[src/rtl/pipe_ctrl_pkg.sv]
// pipe_ctrl_pkg
//   Shared definitions for the pipeline stall/flush sequencer:
//   - state_t      : FSM state encoding (RUN / MDWAIT / MDREL)
//   - ctrl_t       : packed pipeline-control bundle
//                    {pc_write, if_id_write, if_id_flush, ctrl_mux}
//   - CTRL_*       : control patterns for normal flow, stall, flush and reset
//   - MD_CYCLES_DEFAULT : default MUL/DIV latency (issue cycle included)
package pipe_ctrl_pkg;

  typedef enum logic [1:0] {
    RUN    = 2'd0,
    MDWAIT = 2'd1,
    MDREL  = 2'd2
  } state_t;

  localparam int MD_CYCLES_DEFAULT = 4;

  typedef struct packed {
    logic pc_write;
    logic if_id_write;
    logic if_id_flush;
    logic ctrl_mux;
  } ctrl_t;

  localparam ctrl_t CTRL_DEFAULT = 4'b1100;  // PC and IF/ID advance
  localparam ctrl_t CTRL_STALL   = 4'b0001;  // hold PC and IF/ID, bubble ID/EX
  localparam ctrl_t CTRL_FLUSH   = 4'b1111;  // redirect, NOP into IF/ID, bubble ID/EX
  localparam ctrl_t CTRL_RESET   = 4'b0011;  // frozen front end, everything squashed

endpackage

[src/rtl/md_latency_counter.sv]
// md_latency_counter
//   Down-counter timing the in-flight MUL/DIV operation.
//   Ports:
//     clk, rst : clock, synchronous active-high reset (clears the count)
//     load     : load MD_CYCLES-1 (issue cycle of a MUL/DIV)
//     dec      : decrement by one (saturates at zero)
//     clr      : clear to zero (abort by branch)
//     last     : count is 1, i.e. this is the final MDWAIT cycle
module md_latency_counter
  import pipe_ctrl_pkg::*;
#(
  parameter int MD_CYCLES = MD_CYCLES_DEFAULT,
  parameter int CNT_W     = $clog2(MD_CYCLES + 1)
) (
  input  logic clk,
  input  logic rst,
  input  logic load,
  input  logic dec,
  input  logic clr,
  output logic last
);

  localparam logic [CNT_W-1:0] LOAD_VAL = CNT_W'(MD_CYCLES - 1);

  logic [CNT_W-1:0] cnt_reg;

  always_ff @(posedge clk) begin
    if (rst || clr) begin
      cnt_reg <= '0;
    end else if (load) begin
      cnt_reg <= LOAD_VAL;
    end else if (dec && (cnt_reg != '0)) begin
      cnt_reg <= cnt_reg - 1'b1;
    end
  end

  assign last = (cnt_reg == CNT_W'(1));

endmodule

[src/rtl/pipeline_stall_ctrl.sv]
// pipeline_stall_ctrl
//   Stall/flush sequencer for the 5-stage pipeline. Merges load-use stalls,
//   taken-branch flushes and fixed-latency MUL/DIV stalls in one FSM.
//   All control outputs are combinational from state and inputs so a hazard
//   stalls the pipeline in the cycle it is detected.
//   Ports:
//     clk, rst    : clock, synchronous active-high reset
//     ldHazard    : load-use hazard this cycle
//     mdReq       : instruction in ID is MUL/DIV
//     branchTaken : branch in EX resolved taken
//     PCwrite, IF_ID_write, IF_ID_flush, ctrlMux : pipeline controls
//     mdStart     : one-cycle launch pulse for the MUL/DIV unit
//     mdBusy      : sequencer is outside RUN
//     stallCount  : saturating stall-cycle counter (only when the
//                   STALL_COUNTER_EN macro is defined)
module pipeline_stall_ctrl
  import pipe_ctrl_pkg::*;
#(
  parameter int MD_CYCLES = MD_CYCLES_DEFAULT,  // legal range 2..15
  parameter int CNT_W     = $clog2(MD_CYCLES + 1)
) (
  input  logic        clk,
  input  logic        rst,
  input  logic        ldHazard,
  input  logic        mdReq,
  input  logic        branchTaken,
  output logic        PCwrite,
  output logic        IF_ID_write,
  output logic        IF_ID_flush,
  output logic        ctrlMux,
  output logic        mdStart,
  output logic        mdBusy
`ifdef STALL_COUNTER_EN
  ,
  output logic [15:0] stallCount
`endif
);

  state_t state_reg, state_next;
  ctrl_t  ctrl;
  logic   md_start;
  logic   cnt_load, cnt_dec, cnt_clr, cnt_last;

  md_latency_counter #(
    .MD_CYCLES (MD_CYCLES),
    .CNT_W     (CNT_W)
  ) u_md_cnt (
    .clk  (clk),
    .rst  (rst),
    .load (cnt_load),
    .dec  (cnt_dec),
    .clr  (cnt_clr),
    .last (cnt_last)
  );

  always_comb begin
    ctrl       = CTRL_DEFAULT;
    md_start   = 1'b0;
    state_next = state_reg;
    cnt_load   = 1'b0;
    cnt_dec    = 1'b0;
    cnt_clr    = 1'b0;
    if (rst) begin
      ctrl = CTRL_RESET;
    end else begin
      case (state_reg)
        RUN: begin
          // A taken branch squashes the ID instruction, so its hazards are moot.
          if (branchTaken) begin
            ctrl = CTRL_FLUSH;
          end else if (ldHazard) begin
            ctrl = CTRL_STALL;
          end else if (mdReq) begin
            ctrl       = CTRL_STALL;
            md_start   = 1'b1;
            cnt_load   = 1'b1;
            state_next = MDWAIT;
          end
        end
        MDWAIT: begin
          if (branchTaken) begin
            ctrl       = CTRL_FLUSH;
            cnt_clr    = 1'b1;
            state_next = RUN;
          end else begin
            ctrl    = CTRL_STALL;
            cnt_dec = 1'b1;
            if (cnt_last) begin
              state_next = MDREL;
            end
          end
        end
        MDREL: begin
          // The issuing MUL/DIV is still in ID here; its mdReq must not re-fire.
          if (branchTaken) begin
            ctrl    = CTRL_FLUSH;
            cnt_clr = 1'b1;
          end
          state_next = RUN;
        end
        default: begin
          state_next = RUN;
        end
      endcase
    end
  end

  always_ff @(posedge clk) begin
    if (rst) begin
      state_reg <= RUN;
    end else begin
      state_reg <= state_next;
    end
  end

  assign PCwrite     = ctrl.pc_write;
  assign IF_ID_write = ctrl.if_id_write;
  assign IF_ID_flush = ctrl.if_id_flush;
  assign ctrlMux     = ctrl.ctrl_mux;
  assign mdStart     = md_start;
  assign mdBusy      = !rst && (state_reg != RUN);

`ifdef STALL_COUNTER_EN
  logic [15:0] stall_count_reg;

  always_ff @(posedge clk) begin
    if (rst) begin
      stall_count_reg <= '0;
    end else if (!ctrl.pc_write && (stall_count_reg != 16'hFFFF)) begin
      stall_count_reg <= stall_count_reg + 16'd1;
    end
  end

  assign stallCount = stall_count_reg;
`endif

endmodule

[config.mk]
export PLATFORM = asap7
export DESIGN_NAME = pipeline_stall_ctrl
export DESIGN_NICKNAME = d
export VERILOG_FILES = /design/src/rtl/pipe_ctrl_pkg.sv /design/src/rtl/md_latency_counter.sv /design/src/rtl/pipeline_stall_ctrl.sv
export SDC_FILE = /design/constraint.sdc
export NUM_CORES = 1
export LEC_CHECK = 0
export ABC_AREA = 1
export BUFFER_PORTS_ARGS = -buffer_cell BUFx2_ASAP7_75t_R
export CAP_MARGIN = 10
export CORE_AREA = 0.5 0.5 4.6 4.8
export CORNER = WC
export CTS_CLUSTER_DIAMETER = 40
export DETAILED_ROUTE_END_ITERATION = 8
export DIE_AREA = 0 0 5.1 5.3
export PLACE_DENSITY = 0.6
export SLEW_MARGIN = 20
export SYNTH_ARGS = -nofsm -noshare
export SYNTH_HDL_FRONTEND = slang
export SYNTH_SLANG_ARGS = --single-unit
[constraint.sdc]
# times in ps, capacitances in fF
create_clock -name clk -period 870 [get_ports clk]
set_input_delay 174 -clock clk [delete_from_list [all_inputs] [get_ports clk]]
set_output_delay 174 -clock clk [all_outputs]
set_load 2 [all_outputs]
# Word level (Yosys, flattened, before mapping)
# Cells that the tools add are included.
dict set report op_classes {
  n_div 0
  n_lt_le_gt_ge 0
  bitwise 0
  reduce_logical 11
  mux 26
  eq_ne 7
  multipliers 0
  n_addsub 1
  n_shift 0
}
# operator count
set op_table {}
lappend op_table {{4-bit two-way mux} 5}
lappend op_table {{2-bit two-way mux} 8}
lappend op_table {{4-bit one-hot mux with 3 select lines} 1}
lappend op_table {{1-bit two-way mux} 11}
lappend op_table {{2-bit != test (second input constant)} 3}
lappend op_table {{2-bit one-hot mux with 2 select lines} 1}
lappend op_table {{4-bit AND reduction} 1}
lappend op_table {{2-bit nonzero test} 2}
lappend op_table {{2-bit OR reduction} 2}
lappend op_table {{3-bit by 1-bit == test with 1-bit output (second input constant)} 1}
lappend op_table {{3-bit != test (second input constant)} 1}
lappend op_table {{3-bit nonzero test} 1}
lappend op_table {{3-bit by 1-bit subtractor with 3-bit output (second input constant)} 1}
lappend op_table {{2-bit by 1-bit == test with 1-bit output (second input constant)} 1}
lappend op_table {{2-bit == test (second input constant)} 1}
lappend op_table {{1-bit logical AND} 2}
lappend op_table {{2-bit logical NOT} 1}
lappend op_table {{1-bit logical NOT} 1}
lappend op_table {{1-bit logical OR} 1}
dict set report totals {
  inputBits 5
  mem_bits_ro 0
  memories 0
  ram_bits 0
  elab_cells 48
  ff_bits 5
  out_inout_bits 6
  latchBits 0
}

# Logic depth before layout (Yosys ltp)
# Gate-level depths: netlist of run 1.
dict set report depth {
  ltp_word 6
  ltp_mapped 6
  mapped_depth_nobuf 6
}

# Hierarchy
# From an unflattened synthesis of run 1, not the netlist that was laid out.
dict set report unflattened {
  cells_unflattened 53
  area_unflattened_um2 6.357
}
# module area_each_um2 cells_each seq_area_each_um2 instances
set modules_own_cells {}
lappend modules_own_cells {pipeline_stall_ctrl 3.455 30 0.583 1}
lappend modules_own_cells {md_latency_counter 2.901 23 0.875 1}

# Least setup slack after synthesis of run 1
# No wires, ideal clock.
dict set report synth_path {
  path_kind {input-to-output}
  from {input rst}
  to {output PCwrite}
  setup_slack_ps 385.6
  stages 4
  required_time_ps 696.0
  arrival_ps 310.4
  n_path_buf 2
  path_cell_list {BUFx3 > INVx2 > OA21x2 > BUFx2}
}
dict set report synth_via {
  elab_chain_len 1
}
# item line_no
set synth_rtl {}
lappend synth_rtl {{from (decl)} pipeline_stall_ctrl.sv:23} ;# input logic rst,
lappend synth_rtl {{4-bit two-way mux} pipeline_stall_ctrl.sv:63} ;# if (rst) begin
lappend synth_rtl {{to (decl)} pipeline_stall_ctrl.sv:27} ;# output logic PCwrite,
# No other way between the ends.

# Worst setup path in the final report of run 1
dict set report layout_path {
  from {input branchTaken}
  to {output mdStart}
}
dict set report layout_via {
  elab_chain_len 3
}
# item line_no
set layout_rtl {}
lappend layout_rtl {{from (decl)} pipeline_stall_ctrl.sv:26} ;# input logic branchTaken,
lappend layout_rtl {{1-bit two-way mux} pipeline_stall_ctrl.sv:69} ;# if (branchTaken) begin
lappend layout_rtl {{1-bit two-way mux} pipeline_stall_ctrl.sv:66} ;# case (state_reg)
lappend layout_rtl {{1-bit two-way mux} pipeline_stall_ctrl.sv:63}
lappend layout_rtl {{to (decl)} pipeline_stall_ctrl.sv:31} ;# output logic mdStart,
# No other way between the ends.

==> results of run 1 <==
[power by group through the flow]
| stage | sequential, W | combinational, W | clock (W) |
|---|---|---|---|
| floorplan | 0.00000607 | 0.00000343 | 0 |
| finish | 0.00000609 | 0.00000382 | 0.00000574 |
| global route | 0.00000610 | 0.00000403 | 0.00000604 |
| CTS | 0.00000609 | 0.00000385 | 0.00000583 |
| global placement | 0.00000624 | 0.00000384 | 0 |
| detailed placement | 0.00000624 | 0.00000384 | 0 |
[synth_stat cells, drive strengths merged]
cell,count,area (sq um)
OAI21,1,0.117
BUF,3,0.306
NOR3,2,0.321
AND2,3,0.321
NOR2,7,0.671
NAND3,3,0.612
OA21,2,0.204
AND3,2,0.306
AO21,4,0.350
DFFHQN,5,1.46
AOI21,5,0.583
INV,11,0.598
NAND2,6,0.583
[cells by family after synthesis]
| family | after synthesis | synth area share, % |
|---|---|---|
| compound gates | 12 | 19.5 |
| buf+inv | 14 | 14.1 |
| flops | 5 | 22.7 |
| simple gates | 23 | 43.8 |
[cell type report]
| cell class | instances | area [sq um] |
|---|---|---|
| multi-input cells | 35 | 4.07 |
| inverters | 11 | 0.598 |
| clock buffers | 4 | 0.292 |
| fillers | 94 | 8.38 |
| flip-flops and latches | 5 | 1.46 |
| well taps | 30 | 0.875 |
| repair buffers | 10 | 0.729 |
[worst max-delay path by stage]
stage	start	to	slack [ps]
floorplan	rst	PCwrite	386
global placement	branchTaken	mdStart	363
detailed placement	branchTaken	mdStart	362
CTS	branchTaken	mdStart	362
global route	rst	ctrlMux	358
finish	branchTaken	mdStart	362
[critical path: stages]
cell and delay, ps:
BUFx2 35, INVx5 19, AND3x4 40, AND2x4 31
BUFx2 32
[metrics by stage]
step           hold slack, ps   power (W)  instances  instance area, sq um
6_report                  112   0.0000156         95                  8.02
5_1_grt                   121   0.0000162         95                  8.02
4_1_cts                   113   0.0000158         95                  8.02
3_5_place_dp              113   0.0000101         91                  7.73
3_3_place_gp              113   0.0000101         91                  7.73
2_1_floorplan             107  0.00000950         54                  6.43
[routing by layer]
layer / share of wire (%) / wire [um] / vias to the layer above / track usage [%]
M2: 40 / 35 / 219 / 10.2
M6: 0 / 0 / 0 / 0
M1: - / - / 187 / -
M4: 5.7 / 5 / 8 / 1.59
M7: 0 / 0 / - / 0
M3: 48 / 42 / 16 / 8.57
M5: 3.4 / 3 / 0 / 2.33
==> flow_summary_export.csv, run 1 <==
group,metric,value,unit
routing,first_iter_violations,0,
die,die_h,5.30,um
worst_hold_path,worstHoldPathType,"register to register",
power,power_density,1950,nW/um^2
timing,grt_setup_unrepaired,"false",
die,die_x,5.10,um
worst_setup_path,worstPathRequired,696,ps
finish,largest_reg_flops,3,
power,p_switching,0.00000470,W
placed_design,gp_congestion,0.483,
routing,drt-pass1-iter-count,1,
synthesis,synth_area,6.43,sq um
finish,utilization,48.9,%
worst_setup_path,worst_ep_arrival_time,334,ps
synthesis,avgSynthCellArea,0.119,sq um
synthesis,yosys_warnings,1,
routing,drc,0,
clock_tree,holdBufCountCts,0,
worst_setup_path,crit_path_end_kind,"output port",
power,clkPwrFrac,36.7,%
clock_tree,clock-sinks,5,
finish,final_common_cell,"BUFx2",
synthesis,yosysSeqAreaShare,22.7,%
worst_hold_path,hold_end,"u_md_cnt.cnt_reg[2]",
synthesis,synth-seq-cells,5,
clock_tree,cts_max_path_buffers,2,
power,intPower,0.0000109,W
power,vdd_drop_max,0.000334,V
worst_setup_path,regToRegSetupSlack,585,ps
power,power_frac_comb,24.4,%
synthesis,synth_cell_type_count,22,
global_routing,grt_usage,4.61,%
power,power_leakage,94.1,nW
clock_tree,ctsHtreeMaxLevel,1,
routing,vias_per_cell,4.53,
power,power_frac_seq,38.9,%
clock_tree,cts_made_buffers,3,
timing,slew_viol_final,0,
timing,fin_skew,2.34,ps
clock_tree,clk_pin_slew_worst_paths,18,ps
timing,worst_slew_pin_slew,115,ps
global_routing,grt_overflow,0,
worst_setup_path,worstSetupPathType,"primary input to output port",
timing,setup_slack,362,ps
routing,vias,430,
worst_setup_path,crit_fanout,4,
clock_tree,cts_resized,0,
clock_tree,clk_latency,52,ps
die,core-area,16.4,sq um
routing,routed_wl,87,um
global_routing,grt_pass1_wl,148,um
clock_tree,root_buffer,"BUFx2",
worst_hold_path,hold_depth,2,
timing,min_period,508,ps
placed_design,dp_slack,362,ps
die,initial_utilization,39.2,%
timing,fin_setup_tns,0,ps
finish,final_nets,71,
timing,fmax,1970,MHz
die,rows,15,
die,ios,11,
clock_tree,cts_setup_buffers,0,
run,drv_cap,0,
timing,hold_violations,0,
finish,diodes,0,
placed_design,hpwl,77.6,um
power,switching_share,30.0,%
finish,mostFrequentLayoutCells,"14 x BUFx2, 6 x NOR2x1, 6 x INVx1",
routing,wire_per_inst,0.916,um
worst_setup_path,rr_worst_depth,6,
status,outcome,"completed",
die,dieArea,27.0,sq um
worst_setup_path,r2r_start,"state_reg[0]",
synthesis,synthCells,54,
timing,fin_crit_sh,58.4,%
worst_hold_path,hp-start,"u_md_cnt.cnt_reg[2]",
synthesis,syn-num-nets,59,
worst_setup_path,start_kind,"primary input",
placed_design,numPortBuffers,10,
worst_setup_path,r2r-end,"u_md_cnt.cnt_reg[0]",
global_routing,grt_pass1_vias,416,
global_routing,grt_max_degree,7,
routing,ant_nets,0,
timing,relSlewSlack,64.1,%
finish,syn_to_final_growth,24.7,%
finish,drive_above_1_share,44.6,%
timing,setup_violations,0,
clock_tree,cts_tree,"built",
Power figures use the tool's default switching activity.
==> run 2, diff against run 1 <==
Settings changed: PLACE_DENSITY 0.6 to 0.62.
Clock period 870 ps to 450 ps, I/O delays scaled along.
==> run 2 against run 1 <==
Non-clock buffer count unchanged. Critical path depth down 1. Clock power up 90%. Via count up 0.70%. Global-route usage up 0.15 points. Combinational power up 92%. Routed wire length unchanged. Worst setup slack worse by 310 ps. Sequential power up 94%. Power up 92%. Sequential share of layout area unchanged. Register-to-register slack worse by 420 ps. Largest power group unchanged. Highest routed layer unchanged.
==> flow_summary_export.csv, run 2 (synthesis results as in run 1) <==
group,metric,value,unit
power,clkPwrFrac,36.3,%
finish,drive_above_1_share,44.6,%
finish,final_cells,95,
timing,slew_viol_final,0,
worst_setup_path,start_kind,"register",
routing,top_layer,"M5",
finish,mostFrequentLayoutCells,"14 x BUFx2, 6 x NOR2x1, 6 x INVx1",
die,dieArea,27.0,sq um
worst_setup_path,r2r_start,"state_reg[0]",
clock_tree,cts_tree,"built",
worst_setup_path,worstSetupPathType,"register to output port",
worst_setup_path,worst_ep_arrival_time,304,ps
worst_setup_path,crit_chain,"NAND2x1 > NOR2x1 > AND2x4 > BUFx2",
clock_tree,holdBufCountCts,0,
global_routing,grt_overflow,0,
die,die_h,5.30,um
clock_tree,root_buffer,"BUFx2",
die,die_x,5.10,um
routing,drc,0,
power,power_leakage,94.1,nW
worst_setup_path,crit_family,"simple AND/OR/NAND/NOR gates",
global_routing,grt_pass1_wl,156,um
placed_design,hpwl,79.5,um
timing,worst_slew_pin_slew,116,ps
power,power_density,3740,nW/um^2
power,p_switching,0.00000894,W
worst_setup_path,critical_path.n_buffers_inverters,1,
timing,relSlewSlack,63.6,%
finish,fillers,93,
global_routing,grt_max_degree,7,
clock_tree,clk_latency,51,ps
clock_tree,cts_setup_buffers,0,
clock_tree,clk_pin_slew_worst_paths,18,ps
finish,largest_reg_flops,3,
status,outcome,"completed",
clock_tree,ctsHtreeMaxLevel,1,
finish,final_common_cell,"BUFx2",
routing,route.m4.wl,5,um
worst_setup_path,slowest_delay,103,ps
finish,syn_to_final_growth,24.7,%
routing,ant_nets,0,
worst_setup_path,startpoint,"state_reg[0]",
timing,grt_setup_unrepaired,"false",
global_routing,grt_usage,4.76,%
routing,drt-pass1-iter-count,1,
power,power_frac_seq,39.2,%
routing,wl_m3,43,um
worst_hold_path,worstHoldPathType,"primary input to register",
finish,utilization,48.9,%
clock_tree,cts_resized,0,
timing,fmax,2540,MHz
power,power_frac_comb,24.5,%
power,vdd_drop_max,0.000862,V
finish,final_nets,71,
worst_hold_path,hp-start,"rst",
placed_design,dp_cells,91,
timing,fin_setup_tns,0,ps
routing,vias,433,
worst_setup_path,worstPathRequired,360,ps
clock_tree,cts_max_path_buffers,2,
die,ios,11,
power,switching_share,29.8,%
routing,wire_per_inst,0.916,um
worst_setup_path,crit_path_end_kind,"output port",
timing,min_period,394,ps
global_routing,grt_pass1_vias,444,
clock_tree,cts_made_buffers,3,
die,initial_utilization,39.2,%
power,intPower,0.0000210,W
run,drv_cap,0,
worst_setup_path,crit_fanout,4,
die,rows,15,
timing,fin_skew,2.24,ps
die,core-area,16.4,sq um
finish,diodes,0,
timing,hold_violations,0,
clock_tree,clock-sinks,5,
placed_design,gp_congestion,0.483,
worst_setup_path,cpMaxStageDelayCell,"DFFHQNx1",
routing,wirelength_m2,34,um
timing,setup_violations,0,
routing,routed_wl,87,um
routing,first_iter_violations,0,
placed_design,numPortBuffers,10,
timing,fin_crit_sh,87.5,%
routing,vias_per_cell,4.56,
run 2: cell counts in the layout (fill, tap and decap cells not counted):
No cell type changed its count.
run 2: cell type report:
class	instances	area [sq um]	share of cell area [%]
Timing Repair Buffer	10	0.729	9.09
Inverter	11	0.598	7.45
Multi-Input combinational cell	35	4.07	50.7
Tap cell	30	0.875	10.9
Clock buffer	4	0.292	3.64
Sequential cell	5	1.46	18.2
run 2: routing by layer:
layer	vias to the layer above	global-route usage [%]
M1	187	-
M2	221	10.9
M3	17	8.94
M4	8	2.12
M5	0	1.50
M6	0	0
M7	-	0
run 2: metrics by stage:
stage	setup WS (ps)	cell area (sq um)	hold slack, ps	total power (W)
finish	56.2	8.02	71.9	0.0000300
global route	48.0	8.02	72.6	0.0000310
CTS	54.9	8.02	70.8	0.0000303
detailed placement	110	7.73	113	0.0000194
global placement	111	7.73	113	0.0000194
floorplan	113	6.43	107	0.0000183
run 2: worst paths after layout:
path,cells after the start,to,slack [ps]
max,4,mdStart,56
min,2,state_reg[0],72
max reg2reg,4,u_md_cnt.cnt_reg[2],167
min reg2reg,2,u_md_cnt.cnt_reg[2],112
run 2: power groups by stage:
stage / combinational (W) / clock (W) / sequential, W
2_1_floorplan: 0.00000656 / 0 / 0.0000117
3_3_place_gp: 0.00000734 / 0 / 0.0000121
3_5_place_dp: 0.00000739 / 0 / 0.0000121
4_1_cts: 0.00000742 / 0.0000111 / 0.0000118
5_1_grt: 0.00000777 / 0.0000115 / 0.0000118
6_report: 0.00000735 / 0.0000109 / 0.0000118
==> run 3, diff against run 2 <==
--- a/config.mk
+++ b/config.mk
@@ -14,6 +14,6 @@
 export DETAILED_ROUTE_END_ITERATION = 8
 export DIE_AREA = 0 0 5.1 5.3
-export PLACE_DENSITY = 0.62
-export SLEW_MARGIN = 20
+export PLACE_DENSITY = 0.68
+export SLEW_MARGIN = 30
 export SYNTH_ARGS = -nofsm -noshare
 export SYNTH_HDL_FRONTEND = slang
==> constraint.sdc (replaced) <==
# times in ps, capacitances in fF
create_clock -name clk -period 450 [get_ports clk]
set_input_delay 90 -clock clk [delete_from_list [all_inputs] [get_ports clk]]
set_output_delay 90 -clock clk [all_outputs]
set_load 5 [all_outputs]
==> run 3 against run 2 <==
Clock power hardly changed. Core utilization stayed put. Register-to-register slack hardly changed. Critical path depth stayed put. Global-route usage is 0.30 points higher. Count of clock-buffer cells in the layout stayed put. Power is 2.8% higher. Routed wire length is 2.3% lower. Sequential cell count stayed put.
==> flow_summary_export.csv, run 3 (synthesis results as in run 1) <==
group,metric,value,unit
status,outcome,"completed",
clock_tree,cts_max_path_buffers,2,
timing,fin_setup_tns,0,ps
routing,vias,428,
die,ios,11,
worst_setup_path,crit_path_end_kind,"output port",
worst_setup_path,start_kind,"register",
worst_setup_path,crit_fanout,3,
worst_hold_path,worstHoldPathType,"primary input to register",
routing,wire_per_inst,0.895,um
power,intPower,0.0000210,W
placed_design,hpwl,75.6,um
placed_design,gp_congestion,0.486,
finish,stdcell_area,8.02,sq um
global_routing,grt_overflow,0,
die,die_h,5.30,um
power,clkPwrFrac,36.0,%
power,switching_share,31.7,%
worst_setup_path,worst_ep_arrival_time,313,ps
die,rows,15,
placed_design,numPortBuffers,10,
finish,syn_to_final_growth,24.7,%
clock_tree,clock-sinks,5,
timing,grt_setup_unrepaired,"false",
power,report.power.total,0.0000309,W
clock_tree,clk_pin_slew_worst_paths,18,ps
power,power_frac_comb,25.9,%
timing,worst_slew_pin_slew,115,ps
worst_hold_path,hp-start,"rst",
timing,slew_viol_final,0,
clock_tree,ctsHtreeMaxLevel,1,
worst_setup_path,rr_worst_depth,5,
worst_setup_path,r2r_start,"state_reg[0]",
die,initial_utilization,39.2,%
routing,ant_nets,0,
routing,first_iter_violations,0,
run,drv_cap,0,
worst_setup_path,regToRegSetupSlack,166,ps
clock_tree,clk_latency,52,ps
worst_setup_path,worstSetupPathType,"register to output port",
die,core-area,16.4,sq um
finish,mostFrequentLayoutCells,"14 x BUFx2, 6 x NOR2x1, 6 x INVx1",
power,p_switching,0.00000978,W
global_routing,grt_pass1_vias,443,
routing,routed_wl,85,um
clock_tree,holdBufCountCts,0,
global_routing,grt_max_degree,7,
die,dieArea,27.0,sq um
clock_tree,root_buffer,"BUFx2",
clock_tree,cts_setup_buffers,0,
clock_tree,cts_made_buffers,3,
finish,final_common_cell,"BUFx2",
finish,final_nets,71,
worst_setup_path,worstPathRequired,360,ps
power,power_leakage,94.1,nW
power,power_frac_seq,38.1,%
worst_setup_path,r2r-end,"u_md_cnt.cnt_reg[2]",
finish,drive_above_1_share,44.6,%
clock_tree,cts_resized,0,
timing,fin_crit_sh,89.4,%
finish,utilization,48.9,%
worst_hold_path,hold_end,"state_reg[0]",
timing,min_period,402,ps
routing,vias_per_cell,4.51,
finish,diodes,0,
timing,relSlewSlack,64.0,%
timing,fmax,2480,MHz
worst_hold_path,hold_depth,2,
placed_design,dp_slack,101,ps
finish,largest_reg_flops,3,
die,die_x,5.10,um
power,power_density,3850,nW/um^2
global_routing,grt_pass1_wl,160,um
power,vdd_drop_max,0.000690,V
routing,drc,0,
timing,setup_slack,47.5,ps
global_routing,grt_usage,5.06,%
timing,fin_skew,2.61,ps
clock_tree,cts_tree,"built",
routing,drt-pass1-iter-count,1,
placed_design,place_area,7.73,sq um
timing,hold_violations,0,
timing,setup_violations,0,
-- run 3: cell counts in the layout (fill, tap and decap cells not counted) --
Identical to the previous run, type by type.
-- run 3: stage by stage --
| stage | std cells | hold WS, ps |
|---|---|---|
| final | 95 | 72.3 |
| after global routing | 95 | 70.5 |
| after CTS | 95 | 70.5 |
| after detailed placement | 91 | 115 |
| after global placement | 91 | 113 |
| after floorplan | 54 | 107 |
-- run 3: power groups by stage --
stage / clock (W) / combinational (W) / sequential (W)
floorplan: 0 / 0.00000728 / 0.0000117
global placement: 0 / 0.00000804 / 0.0000120
detailed placement: 0 / 0.00000805 / 0.0000120
CTS: 0.0000112 / 0.00000806 / 0.0000118
global route: 0.0000119 / 0.00000839 / 0.0000118
finish: 0.0000111 / 0.00000801 / 0.0000117
-- run 3: critical path, cell delays in order, from the launching register on --
cell      delay [ps]
DFFHQNx1         106
INVx2             30
AO21x1            43
OA21x2            40
BUFx2             42
-- run 3: final cells by class --
cell class | count | area [sq um]
flip-flops and latches | 5 | 1.46
fillers | 91 | 8.38
clock buffers | 4 | 0.292
multi-input cells | 35 | 4.07
inverters | 11 | 0.598
well taps | 30 | 0.875
repair buffers | 10 | 0.729
-- run 3: how the worst max path moves through the flow --
stage | from | end | slack (ps) | depth (start not counted)
finish | state_reg[1] | IF_ID_write | 48 | 4
global placement | branchTaken | mdStart | 101 | 5
floorplan | state_reg[1] | PCwrite | 90 | 4
global route | state_reg[0] | mdStart | 33 | 4
CTS | state_reg[1] | IF_ID_write | 46 | 4
detailed placement | branchTaken | mdStart | 101 | 5
-- run 3: metal layers --
layer | up-vias | routed length (um) | GRT usage, %
M1 | 188 | - | -
M2 | 205 | 35 | 10.9
M3 | 21 | 39 | 8.57
M4 | 14 | 4 | 2.30
M5 | 0 | 6 | 3.49
M6 | 0 | 0 | 0
M7 | - | 0 | 0
